The PDK used here is ASAP7 with modified .lib files: the timing, capacitance and power values were changed, while the .lef, .gds and wire RC files are unchanged. All results below are for the modified .lib, and differ from what the original PDK gives.

File: src/rtl/iob_master.sv
`default_nettype none
// ============================================================================
//  Module   : iob_master
//  Purpose  : Slow-side I/O bus master. Accepts a posted request from the
//             fast-side slave (IOREQ/IOACT/IOBERR) and runs it as a single
//             68000-style bus cycle, terminated either by DTACK or by a
//             6800-style VPA/VMA cycle aligned to a locally generated E clock.
//  Ports    : CLK, nRST                 - clock, sync active-low reset
//             IOREQ, IORW, IOL, IOU     - request and FIFO level-0 attributes
//             IOACT, IOBERR             - cycle busy / last-cycle error status
//             nASout, nLDSout, nUDSout  - address and data strobes
//             nDoutOE, RDLE             - write-data enable, read-data latch
//             Eout, nVMAout             - E clock, valid memory address
//             nDTACKin, nVPAin, nBERRin - bus cycle terminations
//  Revision : 1.0 - initial release
// ============================================================================
module iob_master #(
  parameter int TIMEOUT = 255,
  parameter int EDIV    = 10
) (
  input  logic CLK,
  input  logic nRST,
  input  logic IOREQ,
  input  logic IORW,
  input  logic IOL,
  input  logic IOU,
  output logic IOACT,
  output logic IOBERR,
  output logic nASout,
  output logic nLDSout,
  output logic nUDSout,
  output logic nDoutOE,
  output logic RDLE,
  output logic Eout,
  output logic nVMAout,
  input  logic nDTACKin,
  input  logic nVPAin,
  input  logic nBERRin
);

  localparam int EW = $clog2(EDIV);
  localparam int TW = $clog2(TIMEOUT + 1);
  localparam logic [EW-1:0] E_LAST = EW'(EDIV - 1);
  localparam logic [EW-1:0] E_HIGH = EW'(EDIV - 4);
  localparam logic [EW-1:0] E_VMA  = EW'(EDIV - 6);
  localparam logic [TW-1:0] T_LAST = TW'(TIMEOUT - 1);

  typedef enum logic [2:0] {
    S_IDLE = 3'd0,
    S_S2   = 3'd1,
    S_S4   = 3'd2,
    S_VW   = 3'd3,
    S_VMA  = 3'd4,
    S_S6   = 3'd5,
    S_END  = 3'd6
  } state_e;

  state_e          state_q, state_d;
  logic [EW-1:0]   ecnt_q, ecnt_d;
  logic [TW-1:0]   tcnt_q, tcnt_d;
  logic            eout_q, eout_d;
  logic            arm_q, arm_d;
  logic            err_q, err_d;
  logic            rw_q, rw_d;
  logic            l_q, l_d;
  logic            u_q, u_d;
  logic            dtack_q, vpa_q, berr_q;   // registered bus inputs, active-low
  logic            ioact_q, ioact_d;
  logic            ioberr_q, ioberr_d;
  logic            nas_q, nas_d;
  logic            nlds_q, nlds_d;
  logic            nuds_q, nuds_d;
  logic            ndoe_q, ndoe_d;
  logic            rdle_q, rdle_d;
  logic            nvma_q, nvma_d;

  always_ff @(posedge CLK) begin
    if (!nRST) begin
      state_q  <= S_IDLE;
      ecnt_q   <= '0;
      tcnt_q   <= '0;
      eout_q   <= 1'b0;
      arm_q    <= 1'b1;
      err_q    <= 1'b0;
      rw_q     <= 1'b1;
      l_q      <= 1'b0;
      u_q      <= 1'b0;
      dtack_q  <= 1'b1;
      vpa_q    <= 1'b1;
      berr_q   <= 1'b1;
      ioact_q  <= 1'b0;
      ioberr_q <= 1'b0;
      nas_q    <= 1'b1;
      nlds_q   <= 1'b1;
      nuds_q   <= 1'b1;
      ndoe_q   <= 1'b1;
      rdle_q   <= 1'b0;
      nvma_q   <= 1'b1;
    end else begin
      state_q  <= state_d;
      ecnt_q   <= ecnt_d;
      tcnt_q   <= tcnt_d;
      eout_q   <= eout_d;
      arm_q    <= arm_d;
      err_q    <= err_d;
      rw_q     <= rw_d;
      l_q      <= l_d;
      u_q      <= u_d;
      dtack_q  <= nDTACKin;
      vpa_q    <= nVPAin;
      berr_q   <= nBERRin;
      ioact_q  <= ioact_d;
      ioberr_q <= ioberr_d;
      nas_q    <= nas_d;
      nlds_q   <= nlds_d;
      nuds_q   <= nuds_d;
      ndoe_q   <= ndoe_d;
      rdle_q   <= rdle_d;
      nvma_q   <= nvma_d;
    end
  end

  always_comb begin
    state_d  = state_q;
    tcnt_d   = tcnt_q;
    arm_d    = arm_q;
    err_d    = err_q;
    rw_d     = rw_q;
    l_d      = l_q;
    u_d      = u_q;
    ioact_d  = ioact_q;
    ioberr_d = ioberr_q;
    nas_d    = nas_q;
    nlds_d   = nlds_q;
    nuds_d   = nuds_q;
    ndoe_d   = ndoe_q;
    nvma_d   = nvma_q;
    rdle_d   = 1'b0;

    // Free-running E clock; the output lags the counter by one edge.
    ecnt_d = (ecnt_q == E_LAST) ? '0 : ecnt_q + 1'b1;
    eout_d = (ecnt_q >= E_HIGH);

    // Re-arm only once the slave has dropped IOREQ, so a request left high
    // after completion is not run a second time.
    if (!IOREQ) arm_d = 1'b1;

    case (state_q)
      S_IDLE: begin
        if (IOREQ && arm_q) begin
          state_d  = S_S2;
          arm_d    = 1'b0;
          ioact_d  = 1'b1;
          ioberr_d = 1'b0;
          err_d    = 1'b0;
          ndoe_d   = IORW;
          rw_d     = IORW;
          l_d      = IOL;
          u_d      = IOU;
        end
      end
      S_S2: begin
        nas_d = 1'b0;
        if (rw_q) begin
          nlds_d = ~l_q;
          nuds_d = ~u_q;
        end
        tcnt_d  = '0;
        state_d = S_S4;
      end
      S_S4: begin
        // Write strobes come one state later than reads so data is valid.
        if (!rw_q) begin
          nlds_d = ~l_q;
          nuds_d = ~u_q;
        end
        if (!berr_q) begin
          err_d   = 1'b1;
          state_d = S_END;
        end else if (!dtack_q) begin
          state_d = S_S6;
        end else if (!vpa_q) begin
          state_d = S_VW;
        end else if (tcnt_q == T_LAST) begin
          err_d   = 1'b1;
          state_d = S_END;
        end else begin
          tcnt_d = tcnt_q + 1'b1;
        end
      end
      S_VW: begin
        if (!berr_q) begin
          err_d   = 1'b1;
          state_d = S_END;
        end else if (ecnt_q == E_VMA) begin
          nvma_d  = 1'b0;
          state_d = S_VMA;
        end
      end
      S_VMA: begin
        if (ecnt_q == E_LAST) begin
          rdle_d  = rw_q;
          state_d = S_END;
        end
      end
      S_S6: begin
        rdle_d  = rw_q;
        state_d = S_END;
      end
      S_END: begin
        nas_d    = 1'b1;
        nlds_d   = 1'b1;
        nuds_d   = 1'b1;
        nvma_d   = 1'b1;
        ndoe_d   = 1'b1;
        ioact_d  = 1'b0;
        ioberr_d = err_q;
        state_d  = S_IDLE;
      end
      default: state_d = S_IDLE;
    endcase
  end

  assign IOACT   = ioact_q;
  assign IOBERR  = ioberr_q;
  assign nASout  = nas_q;
  assign nLDSout = nlds_q;
  assign nUDSout = nuds_q;
  assign nDoutOE = ndoe_q;
  assign RDLE    = rdle_q;
  assign Eout    = eout_q;
  assign nVMAout = nvma_q;

endmodule
`default_nettype wire

File: config.mk
export PLATFORM = asap7
export DESIGN_NAME = iob_master
export DESIGN_NICKNAME = d
export VERILOG_FILES = /design/src/rtl/iob_master.sv
export SDC_FILE = /design/constraint.sdc
export NUM_CORES = 1
export LEC_CHECK = 0
export BUFFER_PORTS_ARGS = -buffer_cell BUFx2_ASAP7_75t_R
export CAP_MARGIN = 0
export CORE_MARGIN = 1
export CORE_UTILIZATION = 60
export CORNER = TC
export CTS_CLUSTER_SIZE = 25
export DETAILED_ROUTE_END_ITERATION = 10
export PLACE_DENSITY = 0.9
export SYNTH_ARGS = -nofsm -noshare
export SYNTH_HDL_FRONTEND = slang
export SYNTH_SLANG_ARGS = --single-unit
export TC_NLDM_LIB_FILES = /design/modified/asap7sc7p5t_AO_RVT_TT_nldm_211120.lib /design/modified/asap7sc7p5t_INVBUF_RVT_TT_nldm_220122.lib /design/modified/asap7sc7p5t_OA_RVT_TT_nldm_211120.lib /design/modified/asap7sc7p5t_SIMPLE_RVT_TT_nldm_211120.lib /design/modified/asap7sc7p5t_SEQ_RVT_TT_nldm_220123.lib
File: constraint.sdc
# times in ps, capacitances in fF
create_clock -name CLK -period 640 [get_ports CLK]
set_input_delay 128 -clock CLK [delete_from_list [all_inputs] [get_ports CLK]]
set_output_delay 128 -clock CLK [all_outputs]
set_load 1 [all_outputs]
File: asap7_excerpts/config.mk
# Some lines of asap7/config.mk
# The design's config.mk overrides what is set with ?=.
export DONT_USE_CELLS          = *x1p*_ASAP7* *xp*_ASAP7*
export DONT_USE_CELLS          += SDF* ICG*
export PLACE_DENSITY ?= 0.60
export MIN_ROUTING_LAYER       ?= M2
export MIN_CLK_ROUTING_LAYER   ?= M4
export MAX_ROUTING_LAYER       ?= M7
File: asap7_excerpts/tech.lef
# Some lines of asap7/lef/asap7_tech_1x_201209.lef
LAYER M2
  TYPE ROUTING ;
  DIRECTION HORIZONTAL ;
  WIDTH 0.018 ;
  PITCH 0.045 0.036 ;
END M2
LAYER M3
  TYPE ROUTING ;
  DIRECTION VERTICAL ;
  PITCH 0.036 ;
  WIDTH 0.018 ;
END M3
LAYER M4
  TYPE ROUTING ;
  DIRECTION HORIZONTAL ;
  PITCH 0.048 ;
  WIDTH 0.024 ;
END M4
LAYER M5
  TYPE ROUTING ;
  DIRECTION VERTICAL ;
  PITCH 0.048 ;
  WIDTH 0.024 ;
END M5
LAYER M6
  TYPE ROUTING ;
  DIRECTION HORIZONTAL ;
  PITCH 0.064 ;
  WIDTH 0.032 ;
END M6
LAYER M7
  TYPE ROUTING ;
  DIRECTION VERTICAL ;
  PITCH 0.064 ;
  WIDTH 0.032 ;
  TYPE ROUTING ;
  DIRECTION VERTICAL ;
END M7
# Some lines of asap7/lef/asap7sc7p5t_28_R_1x_220121a.lef
SITE asap7sc7p5t
  CLASS CORE ;
  SIZE 0.054 BY 0.270 ;
END asap7sc7p5t
File: asap7_excerpts/setRC.tcl
# Some lines of asap7/setRC.tcl
# Resistance in kohm and capacitance in fF, per um of wire. Final timing uses extracted values instead.
set_layer_rc -layer M2 -resistance 4.62311E-02 -capacitance 1.84542E-01
set_layer_rc -layer M3 -resistance 3.63251E-02 -capacitance 1.53955E-01
set_layer_rc -layer M4 -resistance 2.03083E-02 -capacitance 1.89434E-01
set_layer_rc -layer M5 -resistance 1.93005E-02 -capacitance 1.71593E-01
set_layer_rc -layer M6 -resistance 1.18619E-02 -capacitance 1.76146E-01
set_layer_rc -layer M7 -resistance 1.25311E-02 -capacitance 1.47030E-01
set_wire_rc -signal -resistance 3.23151E-02 -capacitance 1.73323E-01
set_wire_rc -clock -resistance 5.13971E-02 -capacitance 1.44549E-01
File: asap7_excerpts/modified/cells.lib
/* modified .lib: these are not the original PDK's values */
/* An excerpt, not the whole library; the values are the modified ones that the flow read. Cells:
   for some kinds of gate, the type with the most total area after synthesis (run 1). It also covers
   part of the worst setup path after synthesis (run 1). Delay tables are given for some arcs of
   that path, cut to the rows and columns near its slews and loads. The other tables are samples,
   cut to their first index points. Units and nominal conditions, the same in each file, are given
   once. Everything else is left out. */
/* /design/modified/asap7sc7p5t_AO_RVT_TT_nldm_211120.lib (modified) */
library (asap7sc7p5t_AO_RVT_TT_nldm_211120) {
  delay_model : table_lookup;
  capacitive_load_unit (1,ff);
  leakage_power_unit : "1pW";
  time_unit : "1ps";
  voltage_unit : "1V";
  nom_voltage : 0.7;
  lu_table_template (delay_template_7x7_x1) {
    variable_1 : input_net_transition;
    variable_2 : total_output_net_capacitance;
  }
  cell (AO21x2_ASAP7_75t_R) {
    area : 0.10206;
    pin (Y) {
      direction : output;
      function : "(A1 * A2) + (B)";
      timing () {
        related_pin : "A2";
        timing_sense : positive_unate;
        timing_type : combinational;
        cell_rise (delay_template_7x7_x1) {
          index_1 ("10, 20, 40");
          index_2 ("1.44, 2.88");
          values ( \
            "29.2829, 34.1868", \
            "33.3322, 38.3098", \
            "40.5075, 45.4788" \
          );
        }
      }
    }
    pin (A1) {
      direction : input;
      capacitance : 0.467325;
    }
    pin (A2) {
      direction : input;
      capacitance : 0.480312;
    }
    pin (B) {
      direction : input;
      capacitance : 0.480855;
    }
  }
  cell (AOI21x1_ASAP7_75t_R) {
    area : 0.11664;
    leakage_power () {
      value : 146.003;
    }
    pin (Y) {
      direction : output;
      function : "(!A1 * !B) + (!A2 * !B)";
    }
    pin (A1) {
      direction : input;
      capacitance : 0.934517;
    }
    pin (A2) {
      direction : input;
      capacitance : 0.809163;
    }
    pin (B) {
      direction : input;
      capacitance : 0.952871;
    }
  }
}
/* /design/modified/asap7sc7p5t_INVBUF_RVT_TT_nldm_220122.lib (modified) */
library (asap7sc7p5t_INVBUF_RVT_TT_nldm_211120) {
  lu_table_template (delay_template_7x7_x1) {
    variable_1 : input_net_transition;
    variable_2 : total_output_net_capacitance;
  }
  cell (BUFx12f_ASAP7_75t_R) {
    area : 0.26244;
    pin (Y) {
      direction : output;
      function : "A";
      timing () {
        related_pin : "A";
        timing_sense : positive_unate;
        timing_type : combinational;
        cell_rise (delay_template_7x7_x1) {
          index_1 ("5, 10, 20");
          index_2 ("5.76, 11.52");
          values ( \
            "24.7535, 28.9736", \
            "27.6464, 31.8616", \
            "32.9162, 37.1112" \
          );
        }
      }
    }
    pin (A) {
      direction : input;
      capacitance : 1.61659;
    }
  }
  cell (BUFx2_ASAP7_75t_R) {
    area : 0.0729;
    leakage_power () {
      value : 158.254;
    }
    pin (Y) {
      direction : output;
      function : "A";
    }
    pin (A) {
      direction : input;
      capacitance : 0.368653;
    }
  }
  cell (INVx1_ASAP7_75t_R) {
    area : 0.04374;
    leakage_power () {
      value : 33.7648;
    }
    pin (Y) {
      direction : output;
      function : "!A";
    }
    pin (A) {
      direction : input;
      capacitance : 0.502142;
    }
  }
  cell (INVx3_ASAP7_75t_R) {
    area : 0.0729;
    pin (Y) {
      direction : output;
      function : "!A";
      timing () {
        related_pin : "A";
        timing_sense : negative_unate;
        timing_type : combinational;
        cell_rise (delay_template_7x7_x1) {
          index_1 ("20, 40, 80");
          index_2 ("2.88, 5.76, 11.52");
          values ( \
            "15.3881, 20.8509, 30.1159", \
            "20.8407, 28.3094, 39.4075", \
            "28.1781, 38.4421, 53.8589" \
          );
        }
      }
    }
    pin (A) {
      direction : input;
      capacitance : 1.43116;
    }
  }
}
/* /design/modified/asap7sc7p5t_OA_RVT_TT_nldm_211120.lib (modified) */
library (asap7sc7p5t_OA_RVT_TT_nldm_211120) {
  lu_table_template (delay_template_7x7_x1) {
    variable_1 : input_net_transition;
    variable_2 : total_output_net_capacitance;
  }
  power_lut_template (power_template_7x7_x1) {
    variable_1 : input_transition_time;
    variable_2 : total_output_net_capacitance;
  }
  cell (OA21x2_ASAP7_75t_R) {
    area : 0.10206;
    leakage_power () {
      value : 236.503;
    }
    pin (Y) {
      direction : output;
      function : "(A1 * B) + (A2 * B)";
      timing () {
        related_pin : "A2";
        timing_sense : positive_unate;
        timing_type : combinational;
        cell_rise (delay_template_7x7_x1) {
          index_1 ("20, 40");
          index_2 ("1.44, 2.88");
          values ( \
            "23.075, 26.4858", \
            "28.0213, 31.4788" \
          );
        }
      }
      internal_power () {
        related_pin : "B";
        when : "(!A1 * A2)";
        rise_power (power_template_7x7_x1) {
          index_1 ("5, 10");
          index_2 ("1.44, 2.88");
          values ( \
            "0.142455, 0.149339", \
            "0.139418, 0.146094" \
          );
        }
      }
    }
    pin (A1) {
      direction : input;
      capacitance : 0.549137;
    }
    pin (A2) {
      direction : input;
      capacitance : 0.579042;
    }
    pin (B) {
      direction : input;
      capacitance : 0.566927;
    }
  }
}
/* /design/modified/asap7sc7p5t_SIMPLE_RVT_TT_nldm_211120.lib (modified) */
library (asap7sc7p5t_SIMPLE_RVT_TT_nldm_211120) {
  lu_table_template (delay_template_7x7_x1) {
    variable_1 : input_net_transition;
    variable_2 : total_output_net_capacitance;
  }
  power_lut_template (power_template_7x7_x1) {
    variable_1 : input_transition_time;
    variable_2 : total_output_net_capacitance;
  }
  cell (AND3x1_ASAP7_75t_R) {
    area : 0.08748;
    leakage_power () {
      value : 135.018;
    }
    pin (Y) {
      direction : output;
      function : "(A * B * C)";
      internal_power () {
        related_pin : "C";
        rise_power (power_template_7x7_x1) {
          index_1 ("5, 10, 20");
          index_2 ("0.72, 1.44");
          values ( \
            "0.118264, 0.123423", \
            "0.114375, 0.119298", \
            "0.108642, 0.113108" \
          );
        }
      }
    }
    pin (A) {
      direction : input;
      capacitance : 0.477702;
    }
    pin (B) {
      direction : input;
      capacitance : 0.447942;
    }
    pin (C) {
      direction : input;
      capacitance : 0.447355;
    }
  }
  cell (AND5x1_ASAP7_75t_R) {
    area : 0.11664;
    pin (Y) {
      direction : output;
      function : "(A * B * C * D * E)";
      timing () {
        related_pin : "E";
        timing_sense : positive_unate;
        timing_type : combinational;
        cell_rise (delay_template_7x7_x1) {
          index_1 ("10, 20, 40");
          index_2 ("5.76, 11.52, 23.04");
          values ( \
            "100.436, 138.81, 213.256", \
            "103.03, 141.392, 215.823", \
            "107.191, 145.583, 220.027" \
          );
        }
      }
    }
    pin (A) {
      direction : input;
      capacitance : 0.417518;
    }
    pin (B) {
      direction : input;
      capacitance : 0.378806;
    }
    pin (C) {
      direction : input;
      capacitance : 0.378055;
    }
    pin (D) {
      direction : input;
      capacitance : 0.37922;
    }
    pin (E) {
      direction : input;
      capacitance : 0.409069;
    }
  }
  cell (NAND2x1_ASAP7_75t_R) {
    area : 0.08748;
    leakage_power () {
      value : 96.7096;
    }
    pin (Y) {
      direction : output;
      function : "(!A) + (!B)";
      timing () {
        related_pin : "A";
        timing_sense : negative_unate;
        timing_type : combinational;
        cell_rise (delay_template_7x7_x1) {
          index_1 ("5, 10, 20");
          index_2 ("0.72, 1.44, 2.88");
          values ( \
            "9.44316, 12.1406, 17.4017", \
            "11.0042, 13.7901, 19.0337", \
            "14.3331, 17.0666, 22.3752" \
          );
        }
      }
    }
    pin (A) {
      direction : input;
      capacitance : 0.712932;
    }
    pin (B) {
      direction : input;
      capacitance : 0.713038;
    }
  }
  cell (NOR2x1_ASAP7_75t_R) {
    area : 0.08748;
    leakage_power () {
      value : 91.0897;
    }
    pin (Y) {
      direction : output;
      function : "(!A * !B)";
      timing () {
        related_pin : "A";
        timing_sense : negative_unate;
        timing_type : combinational;
        cell_rise (delay_template_7x7_x1) {
          index_1 ("5, 10");
          index_2 ("0.72, 1.44, 2.88");
          values ( \
            "9.4011, 12.243, 17.8417", \
            "10.9242, 13.7885, 19.4163" \
          );
        }
      }
    }
    pin (A) {
      direction : input;
      capacitance : 0.791074;
    }
    pin (B) {
      direction : input;
      capacitance : 0.803572;
    }
  }
  cell (OR4x1_ASAP7_75t_R) {
    area : 0.10206;
    leakage_power () {
      value : 73.7263;
    }
    pin (Y) {
      direction : output;
      function : "(A) + (B) + (C) + (D)";
      timing () {
        related_pin : "A";
        timing_sense : positive_unate;
        timing_type : combinational;
        cell_rise (delay_template_7x7_x1) {
          index_1 ("5, 10, 20");
          index_2 ("0.72, 1.44");
          values ( \
            "14.1713, 17.3903", \
            "15.951, 19.1547", \
            "19.0116, 22.2173" \
          );
        }
      }
    }
    pin (A) {
      direction : input;
      capacitance : 0.524634;
    }
    pin (B) {
      direction : input;
      capacitance : 0.485632;
    }
    pin (C) {
      direction : input;
      capacitance : 0.482044;
    }
    pin (D) {
      direction : input;
      capacitance : 0.499164;
    }
  }
  cell (XOR2x2_ASAP7_75t_R) {
    area : 0.16038;
    leakage_power () {
      value : 191.436;
    }
    pin (Y) {
      direction : output;
      function : "(A * !B) + (!A * B)";
      timing () {
        related_pin : "A";
        timing_sense : positive_unate;
        timing_type : combinational;
        when : "!B";
        cell_rise (delay_template_7x7_x1) {
          index_1 ("5, 10, 20");
          index_2 ("1.44, 2.88, 5.76");
          values ( \
            "28.6687, 33.5308, 41.8636", \
            "30.17, 35.0287, 43.3614", \
            "32.9537, 37.7898, 46.0934" \
          );
        }
      }
    }
    pin (A) {
      direction : input;
      capacitance : 0.690628;
    }
    pin (B) {
      direction : input;
      capacitance : 0.729023;
    }
  }
}
/* /design/modified/asap7sc7p5t_SEQ_RVT_TT_nldm_220123.lib (modified) */
library (asap7sc7p5t_SEQ_RVT_TT_nldm_220123) {
  lu_table_template (delay_template_7x7) {
    variable_1 : input_net_transition;
    variable_2 : total_output_net_capacitance;
  }
  power_lut_template (passive_power_template_7x1) {
    variable_1 : input_transition_time;
  }
  cell (DFFHQNx1_ASAP7_75t_R) {
    area : 0.2916;
    leakage_power () {
      value : 232.034;
    }
    pin (QN) {
      direction : output;
      function : "IQN";
      timing () {
        related_pin : "CLK";
        timing_sense : non_unate;
        timing_type : rising_edge;
        cell_fall (delay_template_7x7) {
          index_1 ("5, 10, 20");
          index_2 ("2.88, 5.76, 11.52");
          values ( \
            "66.6077, 80.6495, 103.963", \
            "68.5719, 82.6141, 105.922", \
            "72.2684, 86.314, 109.63" \
          );
        }
      }
    }
    pin (CLK) {
      direction : input;
      capacitance : 0.446252;
      internal_power () {
        when : "(!D * !QN)";
        fall_power (passive_power_template_7x1) {
          index_1 ("5, 10, 20");
          values ( \
            "0.56236, 0.558997, 0.553216" \
          );
        }
      }
    }
    pin (D) {
      direction : input;
      capacitance : 0.525293;
    }
    ff (IQN,IQNN) {
      clocked_on : "CLK";
      next_state : "!D";
    }
  }
}
(results with the modified .lib)
; Use of the excerpt's cells after synthesis (run 1)
[synth_cells_by_type]
columns = lib_cell, count, area_um2
row1 = DFFHQNx1, 32, 9.331
row2 = OA21x2, 15, 1.531
row3 = AND3x1, 15, 1.312
row4 = INVx1, 30, 1.312
row5 = NAND2x1, 14, 1.225
row6 = OR4x1, 9, 0.919
row7 = AOI21x1, 7, 0.816
row8 = BUFx2, 9, 0.656
row9 = NOR2x1, 7, 0.612
row10 = AND5x1, 4, 0.467
row11 = BUFx12f, 1, 0.262
row12 = XOR2x2, 1, 0.160
row13 = AO21x2, 1, 0.102
row14 = INVx3, 1, 0.073
row15 = other types (12), 50, 5.147
row16 = all cells, 196, 23.926

; Cell delays on the worst setup path before layout (run 1)
; OpenSTA, ideal clock, no wires.
[synth_launch]
path_kind = reg2reg
launch_clk_at_ps = 0.0
[synth_path_arcs]
columns = lib_cell, pins, edge_in_out, input_slew_ps, fanout, load_fF, arc_delay_ps
row1 = DFFHQNx1, CLK -> QN, rise -> fall, 0.0, 7, 4.13, 70.8
row2 = INVx3, A -> Y, fall -> rise, 48.5, 7, 3.70, 24.7
row3 = AND5x2, C -> Y, rise -> rise, 28.2, 4, 2.07, 72.3
row4 = AO21x2, A2 -> Y, rise -> rise, 32.2, 1, 1.62, 38.3
row5 = BUFx12f, A -> Y, rise -> rise, 17.7, 9, 7.67, 33.1
row6 = AND5x1, E -> Y, rise -> rise, 18.0, 1, 0.58, 68.0
row7 = OA21x2, A2 -> Y, rise -> rise, 26.2, 1, 0.53, 22.4
[synth_path_end]
arrival_ps = 329.6
t_required_ps = 620.3
setup_slack_ps = 290.7

(results with the modified .lib)
==> results.json, run 1 <==
{
  "status": "finished clean",
  "synth_cells": 196,
  "leakage_nw": 24.1,
  "ios": 18,
  "regMostFlops": "tcnt_q",
  "p_per_area_mw_per_mm2": 6550,
  "avgViaCountPerCell": 6.42,
  "clk_pin_slew_worst_paths_ps": 58,
  "arrival_ps": 443,
  "hold_class": "reg -> reg",
  "grt_pass1_wl_um": 616,
  "route.detailed.drc": 0,
  "peakVddDrop_mv": 1.95,
  "synth_nets": 205,
  "reg_top3": "tcnt_q x8, ecnt_q x4, state_q x3",
  "drv_slew": 0,
  "relSlewSlack_pct": 59.5,
  "nNetsFinal": 216,
  "drt-initial-drc-count": 17,
  "cts_buffers": 5,
  "tightest_slew_ps": 130,
  "finalSetupViolations": 0,
  "gp_congestion": 0.492,
  "synth.avg_cell_area_um2": 0.122,
  "postRouteAntennaNets": 0,
  "period_share_pct": 57.9,
  "post_cts_resized": 0,
  "vias": 1630,
  "synth-seq-cells": 32,
  "antennaDiodeCount": 0,
  "port_buffers": 17,
  "cts_tree": "done",
  "root_buffer": "BUFx2",
  "dieArea_um2": 69.1,
  "grt_overflow": 0,
  "area_growth_pct": 9.02,
  "row_count": 23,
  "drive_above_1_share_pct": 29.8,
  "grt_pass1_vias": 1508,
  "htree_levels": 2,
  "synth.distinct_cells": 26,
  "fp.dieW_um": 8.31,
  "r2r_slack_ps": 269,
  "regToRegStartpoint": "state_q[1]",
  "crit_type": "reg -> reg",
  "worstSetupStartpointType": "flop",
  "dp_hpwl_um": 260,
  "rr_worst_depth": 5,
  "finalSetupTns_ps": 0,
  "clock.fmax_mhz": 2700,
  "endpoint": "tcnt_q[2]",
  "dr_wl_m3_um": 175,
  "hold_viol": 0,
  "wl_per_cell_um": 1.40,
  "synth-seq-area-share_pct": 39.0,
  "dr_wl_m4_um": 30,
  "insertion_delay_ps": 87,
  "critPathRequiredTime_ps": 713,
  "wl_m2_um": 136,
  "cp_max_fo": 9,
  "yosysWarnings": 1,
  "syn-cell-area_um2": 23.9,
  "cts_hold_buffers": 0,
  "cts_setup_buffers": 0,
  "max-clock-path-buffers": 2,
  "core_um2": 38.9,
  "clkSinkCount": 32,
  "grtUsageTotal_pct": 7.07,
  "power_w": 0.000171,
  "die_h_um": 8.31,
  "rsz0062_at_grt": "false",
  "startpoint": "state_q[1]",
  "fin_worst_skew_ps": 8.79,
  "reg2reg_to": "tcnt_q[2]",
  "drt-total-wl_um": 356,
  "drtPass1Iterations": 2,
  "period_needed_ps": 371,
  "endpoint_kind": "flop",
  "grt_max_degree": 25,
  "maxCapViolCount": 0,
  "top_layer_used": "M5",
  "start_util_pct": 61.5,
  "largest_reg_flops": 8
}
## how the worst min path moves through the flow
stage	startpoint	end	slack (ps)	cells after the start
after global routing	nVPAin	vpa_q	55	2
after global placement	nVMAout	nVMAout	56	1
after detailed placement	nVMAout	nVMAout	56	1
after CTS	nVMAout	nVMAout	56	1
final	nVMAout	nVMAout	56	1
after floorplan	nASout	nASout	55	1
## worst max-delay path, cell delays in order, from the launching register on
cell and delay (ps):
DFFHQNx1 92, INVx3 29, AND5x2 75, AO21x2 59, AND5x1 76, OA21x2 23
## metrics by stage
| stage | instance area [um2] | hold slack (ps) | std cells | worst slack, ps | util, % |
|---|---|---|---|---|---|
| 6_report | 26.1 | 55.6 | 254 | 269 | 67.1 |
| 5_1_grt | 26.1 | 55.1 | 254 | 260 | 67.1 |
| 4_1_cts | 26.1 | 55.5 | 254 | 273 | 67.1 |
| 3_5_place_dp | 25.2 | 56.1 | 246 | 282 | 64.8 |
| 3_3_place_gp | 25.2 | 55.8 | 246 | 286 | 64.8 |
| 2_1_floorplan | 23.9 | 54.6 | 196 | 291 | - |
## cells in the mapped netlist
library cell / count / area [um2]
DFFHQNx1: 32 / 9.33
BUFx12f: 1 / 0.262
OR3x1: 7 / 0.612
BUFx3: 1 / 0.0875
OAI21x1: 9 / 1.05
AND4x1: 4 / 0.408
AND5x2: 1 / 0.292
NOR2x1: 7 / 0.612
AO22x1: 1 / 0.131
INVx1: 30 / 1.31
OA211x2: 4 / 0.467
AO21x1: 7 / 0.612
XOR2x2: 1 / 0.160
OR2x2: 4 / 0.350
BUFx2: 9 / 0.656
NAND2x1: 14 / 1.22
AO21x2: 1 / 0.102
INVx3: 1 / 0.0729
OR4x1: 9 / 0.919
INVx2: 1 / 0.0583
AOI21x1: 7 / 0.816
BUFx6f: 2 / 0.292
OA21x2: 15 / 1.53
AND3x1: 15 / 1.31
AND5x1: 4 / 0.467
AND2x2: 9 / 0.787
## power breakdown
part	total (W)	switching, W	internal (W)
combinational	0.0000594	0.0000296	0.0000297
sequential	0.0000795	0.00000859	0.0000709
clock	0.0000319	0.0000220	0.00000990
total	0.000171	0.0000602	0.000111
## layout by cell type (no fill, tap or decap)
cell / n
AOI21x1: 7
NAND2x1: 14
BUFx2: 22
OA21x2: 15
INVx2: 1
OR4x1: 9
AND5x1: 4
AO21x2: 1
AND4x1: 4
XOR2x2: 1
AND2x2: 9
OR2x2: 4
OAI21x1: 9
AND3x1: 15
OA211x2: 4
DFFHQNx1: 32
AND5x2: 1
INVx4: 1
INVx1: 30
NOR2x1: 7
INVx5: 1
OR3x1: 7
AO22x1: 1
INVx3: 1
CKINVDCx5p33: 1
AO21x1: 7
## routing by layer
metal / vias to the layer above / track usage (%)
M1: 676 / -
M2: 849 / 15.1
M3: 84 / 13.9
M4: 21 / 2.62
M5: 0 / 2.95
M6: 0 / 0
M7: - / 0
## layout make-up
type | count | area, um2
fill | 206 | 12.8
multi-input combinational | 119 | 11.9
sequential | 32 | 9.33
inverter | 32 | 1.44
tap | 46 | 1.34
timing repair buffer | 17 | 1.24
clock inverter | 3 | 0.510
clock buffer | 5 | 0.365
## cell families (layout without fill, tap and decap cells)
group | count (synthesis) | in the layout | share of synthesized area, %
compound gates | 44 | 44 | 19.7
xor+xnor | 1 | 1 | 0.670
buf+inv | 45 | 57 | 11.5
flops | 32 | 32 | 39.0
simple gates | 74 | 74 | 29.2
(Power assumes the default switching activity.)
==> run 2: changes to the inputs <==
- CORE_UTILIZATION: 60 -> 58
- PLACE_DENSITY: 0.9 -> 0.88
- clock period: 640 -> 360 ps (I/O delays scaled with it)
(results with the modified .lib)
==> run 2 against run 1 <==
Die area grew 2.6%. Global-route usage grew 0.25 points. Clock-buffer cell count stayed put. Cell count up 2.4%. Critical path depth fell by 1. Clock skew down 0.14 ps. Core utilization is 0.45 points higher. Worst hold slack got worse by 45 ps. Largest power group unchanged.
==> results.json, run 2 (synthesized netlist as in run 1, its figures left out) <==
{
  "route.detailed.drc": 0,
  "critPathSlowestCell": "DFFHQNx1",
  "drt-initial-drc-count": 27,
  "hold_class": "in -> reg",
  "internal-power_w": 0.000205,
  "largest_reg_flops": 8,
  "rr_worst_depth": 4,
  "dp_hpwl_um": 289,
  "finalSetupViolations": 0,
  "clkSinkCount": 32,
  "nNetsFinal": 222,
  "hold_depth": 2,
  "gp_congestion": 0.502,
  "grtUsageTotal_pct": 7.32,
  "maxCapViolCount": 0,
  "postRouteAntennaNets": 0,
  "drtPass1Iterations": 3,
  "drive_above_1_share_pct": 31.8,
  "critical_path.top_delay_family": "simple AND/OR/NAND/NOR gates",
  "wl_per_cell_um": 1.44,
  "cts_tree": "done",
  "leakage_nw": 26.3,
  "clk_pin_slew_worst_paths_ps": 54,
  "r2r_slack_ps": 9,
  "grt_max_degree": 25,
  "core_um2": 39.6,
  "ios": 18,
  "period_share_pct": 97.4,
  "p_per_area_mw_per_mm2": 11700,
  "clock.fmax_mhz": 2850,
  "htree_levels": 2,
  "endpoint_kind": "flop",
  "period_needed_ps": 351,
  "tightest_slew_ps": 133,
  "insertion_delay_ps": 86,
  "p_seq_share_pct": 44.9,
  "slowest_delay_ps": 104,
  "peakVddDrop_mv": 3.92,
  "root_buffer": "BUFx2",
  "dpl_cell_area_um2": 26.1,
  "pwr-share-clk_pct": 17.0,
  "crit_buf_inv": 0,
  "drv_slew": 0,
  "cts_hold_buffers": 0,
  "p_sw_w": 0.000107,
  "avgViaCountPerCell": 6.34,
  "regMostFlops": "tcnt_q",
  "area_growth_pct": 11.6,
  "fillCellCount": 218,
  "drt-total-wl_um": 374,
  "final_cell_area_um2": 26.7,
  "port_buffers": 17,
  "critPathRequiredTime_ps": 434,
  "path_cells": "AND5x2, AO21x2, AND5x1, OA21x2",
  "crit_type": "reg -> reg",
  "regToRegStartpoint": "state_q[2]",
  "hold-path-endpoint": "vpa_q",
  "cts_buffers": 5,
  "die_h_um": 8.42,
  "final_cell_mix": "DFFHQNx1, INVx1, BUFx2",
  "final_common_cell": "DFFHQNx1",
  "relSlewSlack_pct": 58.3,
  "holdCritStartpoint": "nVPAin",
  "fp.dieW_um": 8.42,
  "post_cts_resized": 0,
  "combPwrFrac_pct": 38.1,
  "max-clock-path-buffers": 2,
  "worstSetupStartpointType": "flop",
  "finalSetupTns_ps": 0,
  "rsz0062_at_grt": "false",
  "cp_max_fo": 12,
  "status": "finished clean",
  "cts_setup_buffers": 0,
  "hold_viol": 0,
  "grt_pass1_wl_um": 643,
  "swShare_pct": 34.3,
  "row_count": 23,
  "vias": 1649,
  "antennaDiodeCount": 0,
  "reg_top3": "tcnt_q x8, ecnt_q x4, state_q x3",
  "power_w": 0.000313,
  "dieArea_um2": 70.9,
  "grt_pass1_vias": 1557,
  "grt_overflow": 0,
  "fin_worst_skew_ps": 8.66,
  "start_util_pct": 60.5,
  "reg2reg_to": "tcnt_q[2]",
  "arrival_ps": 425
}
[run 2: cell count changes in the layout (fill, tap and decap cells not counted), sizes merged]
| cell | delta |
|---|---|
| INV | +1 |
| CKINVDC | -1 |
| BUF | +6 |
[run 2: power by group through the flow]
stage                      clock, W  sequential [W]  combinational, W
after floorplan                   0        0.000138          0.000110
after global placement            0        0.000145          0.000117
after detailed placement          0        0.000145          0.000118
after CTS                 0.0000537        0.000140          0.000119
after global routing      0.0000569        0.000142          0.000125
final                     0.0000531        0.000140          0.000119
[run 2: metal layers]
metal  GRT usage [%]  routed length, um  vias up
M1                 -                  -      688
M2              14.7                140      866
M3              15.0                187       81
M4              3.42                 34       14
M5              2.71                 12        0
M6                 0                  0        0
M7                 0                  0        -
[run 2: worst max path at each step]
stage,from,end,depth (start not counted)
CTS,state_q[2],tcnt_q[2],4
global placement,state_q[2],tcnt_q[2],4
finish,state_q[2],tcnt_q[2],4
detailed placement,state_q[2],tcnt_q[2],4
floorplan,state_q[1],tcnt_q[2],6
global route,state_q[2],tcnt_q[2],4
[run 2: metrics by stage]
step / worst slack (ps) / hold WS, ps / utilization, % / instances
CTS: 12.0 / 8.14 / 67.5 / 260
floorplan: 10.7 / 54.6 / - / 196
finish: 9.34 / 10.1 / 67.5 / 260
detailed placement: 17.9 / 56.0 / 65.9 / 252
global placement: 24.2 / 55.8 / 65.9 / 252
global route: 0.748 / 3.39 / 67.5 / 260
[run 2: final cells by class]
class | instances | area, um2 | share of cell area, %
inverters | 32 | 1.44 | 5.40
clock buffers | 5 | 0.365 | 1.36
multi-input cells | 119 | 11.9 | 44.4
repair buffers | 23 | 2.11 | 7.91
well taps | 46 | 1.34 | 5.02
clock inverters | 3 | 0.262 | 0.983
flip-flops and latches | 32 | 9.33 | 34.9
==> run 3: changes to the inputs <==
- CORE_UTILIZATION: 58 -> 53
- GPL_ROUTABILITY_DRIVEN: not set -> 0
- PLACE_DENSITY: 0.88 -> 0.85
- clock period: 360 -> 310 ps (I/O delays scaled with it)
(results with the modified .lib)
==> run 3 against run 2 <==
The run now ends with negative setup slack unresolved. Clock-buffer cell count is 2 higher. Sequential share of layout area is 3.5 points lower. Sequential cell count stayed put. Highest routed layer unchanged. Routed wire length is 12% higher. Worst setup slack worse by 22 ps. Critical endpoint is now state_q[2]. Global-route usage hardly changed. Clock skew is 3.2 ps lower. Core utilization is 1.5 points higher.
==> results.json, run 3 (synthesized netlist as in run 1, its figures left out) <==
{
  "p_seq_share_pct": 39.6,
  "largest_reg_flops": 8,
  "dp_hpwl_um": 303,
  "worstSetupStartpointType": "flop",
  "final_cell_mix": "DFFHQNx1, INVx1, BUFx2",
  "drt-initial-drc-count": 35,
  "maxCapViolCount": 0,
  "drv_slew": 0,
  "critPathRequiredTime_ps": 386,
  "crit_buf_inv": 2,
  "period_needed_ps": 322,
  "hold_viol": 0,
  "cts_tree": "done",
  "grt_pass1_wl_um": 721,
  "nNetsFinal": 241,
  "root_buffer": "BUFx2",
  "leakage_nw": 33.8,
  "clkSinkCount": 32,
  "dp_cells": 265,
  "area_growth_pct": 24.2,
  "critical_path.top_delay_family": "simple AND/OR/NAND/NOR gates",
  "reg_top3": "tcnt_q x8, ecnt_q x4, state_q x3",
  "route.detailed.drc": 0,
  "arrival_ps": 398,
  "fillCellCount": 221,
  "cts_buffers": 5,
  "tightest_slew_ps": 131,
  "fin_worst_skew_ps": 5.46,
  "antennaDiodeCount": 0,
  "die_h_um": 8.72,
  "relSlewSlack_pct": 58.9,
  "insertion_delay_ps": 82,
  "critPathSlowestCell": "DFFHQNx1",
  "peakVddDrop_mv": 2.99,
  "core_um2": 43.0,
  "regMostFlops": "tcnt_q",
  "grt_overflow": 0,
  "internal-power_w": 0.000278,
  "fp.dieW_um": 8.72,
  "clk_pin_slew_worst_paths_ps": 46,
  "dr_wl_m4_um": 35,
  "stdcell_count": 280,
  "row_count": 24,
  "ios": 18,
  "status": "finished with violations",
  "clock.fmax_mhz": 3100,
  "slowest_delay_ps": 82,
  "power_w": 0.000404,
  "wl_per_cell_um": 1.50,
  "grtUsageTotal_pct": 7.28,
  "dieArea_um2": 76.0,
  "crit_type": "reg -> reg",
  "grt_max_degree": 25,
  "drive_above_1_share_pct": 39.2,
  "combPwrFrac_pct": 41.3,
  "final_common_cell": "DFFHQNx1",
  "wl_m2_um": 145,
  "path_cells": "BUFx6f, INVx3, AND5x1, OR4x1, AND5x1, OA21x2",
  "postRouteAntennaNets": 0,
  "cp_max_fo": 5,
  "drt-total-wl_um": 419,
  "hold_class": "in -> reg",
  "drtPass1Iterations": 2,
  "pwr-share-clk_pct": 19.1,
  "grt_pass1_vias": 1726,
  "start_util_pct": 55.6,
  "avgViaCountPerCell": 6.35,
  "violations": "negative setup slack",
  "rsz0062_at_grt": "true",
  "dr_wl_m3_um": 226,
  "p_sw_w": 0.000126,
  "vias": 1779,
  "crit_top_cell": "AND5x1",
  "swShare_pct": 31.2,
  "endpoint_kind": "flop",
  "htree_levels": 2,
  "period_share_pct": 104,
  "p_per_area_mw_per_mm2": 13600,
  "port_buffers": 17,
  "fin_ws_ps": -12.2,
  "finalSetupViolations": 1,
  "max-clock-path-buffers": 2,
  "finalSetupTns_ps": -12.2
}
## run 3: cell count changes in the layout (fill, tap and decap cells not counted), sizes merged
cell / change
BUF: +21
INV: -3
## run 3: power groups by stage
stage	logic [W]	clock network, W	registers (W)
6_report	0.000167	0.0000771	0.000160
5_1_grt	0.000174	0.0000811	0.000161
4_1_cts	0.000161	0.0000778	0.000160
3_5_place_dp	0.000159	0	0.000165
3_3_place_gp	0.000157	0	0.000165
2_1_floorplan	0.000131	0	0.000161
## run 3: what timing repair did
action                                 4_1_cts  5_1_grt
hold buffers                                 0        3
pin swaps                                    2        3
resized for setup                            1        4
setup endpoints to repair                    4       12
endpoints found under the hold margin        0        3
setup buffers                                2        2
cloned                                       1        0
## run 3: stage by stage
step | util [%] | setup WS (ps) | instance area [um2] | hold WS (ps)
after detailed placement | 64.9 | -11.9 | 27.9 | 56.5
after global routing | 69.0 | -15.6 | 29.7 | 2.68
after floorplan | - | -16.1 | 24.2 | 54.6
after CTS | 67.7 | -8.47 | 29.1 | 2.40
final | 69.0 | -12.2 | 29.7 | 6.64
after global placement | 64.9 | -9.01 | 27.9 | 56.6
## run 3: layer usage
metal / vias up / GRT usage (%) / share of wire (%)
M2: 940 / 14.3 / 35
M1: 725 / - / -
M4: 18 / 2.79 / 8.4
M6: 0 / 0 / 0
M3: 96 / 15.8 / 54
M7: - / 0 / 0
M5: 0 / 2.19 / 2.6
## run 3: cell type report
class / instances / area (um2) / share of cell area [%]
clock buffer: 7 / 0.773 / 2.60
timing repair buffer: 42 / 4.59 / 15.5
sequential: 32 / 9.33 / 31.4
inverter: 32 / 1.52 / 5.10
tap: 48 / 1.40 / 4.71
multi-input combinational: 119 / 12.1 / 40.7
## run 3: path summary, 6_finish.rpt
| path | slack, ps | from | end | cells after the start |
|---|---|---|---|---|
| worst max-delay path | -12 | state_q[2] | state_q[2] | 6 |
| worst min-delay path | 7 | IORW | nDoutOE | 3 |
| worst max register to register | -12 | state_q[2] | state_q[2] | 6 |
| worst min register to register | 56 | nASout | nASout | 1 |
## run 3: worst reg2reg max path, stage delays in order (launching register included)
cell and delay [ps]:
DFFHQNx1 82, BUFx6f 47, INVx3 12, AND5x1 64, OR4x1 26, AND5x1 62
OA21x2 23
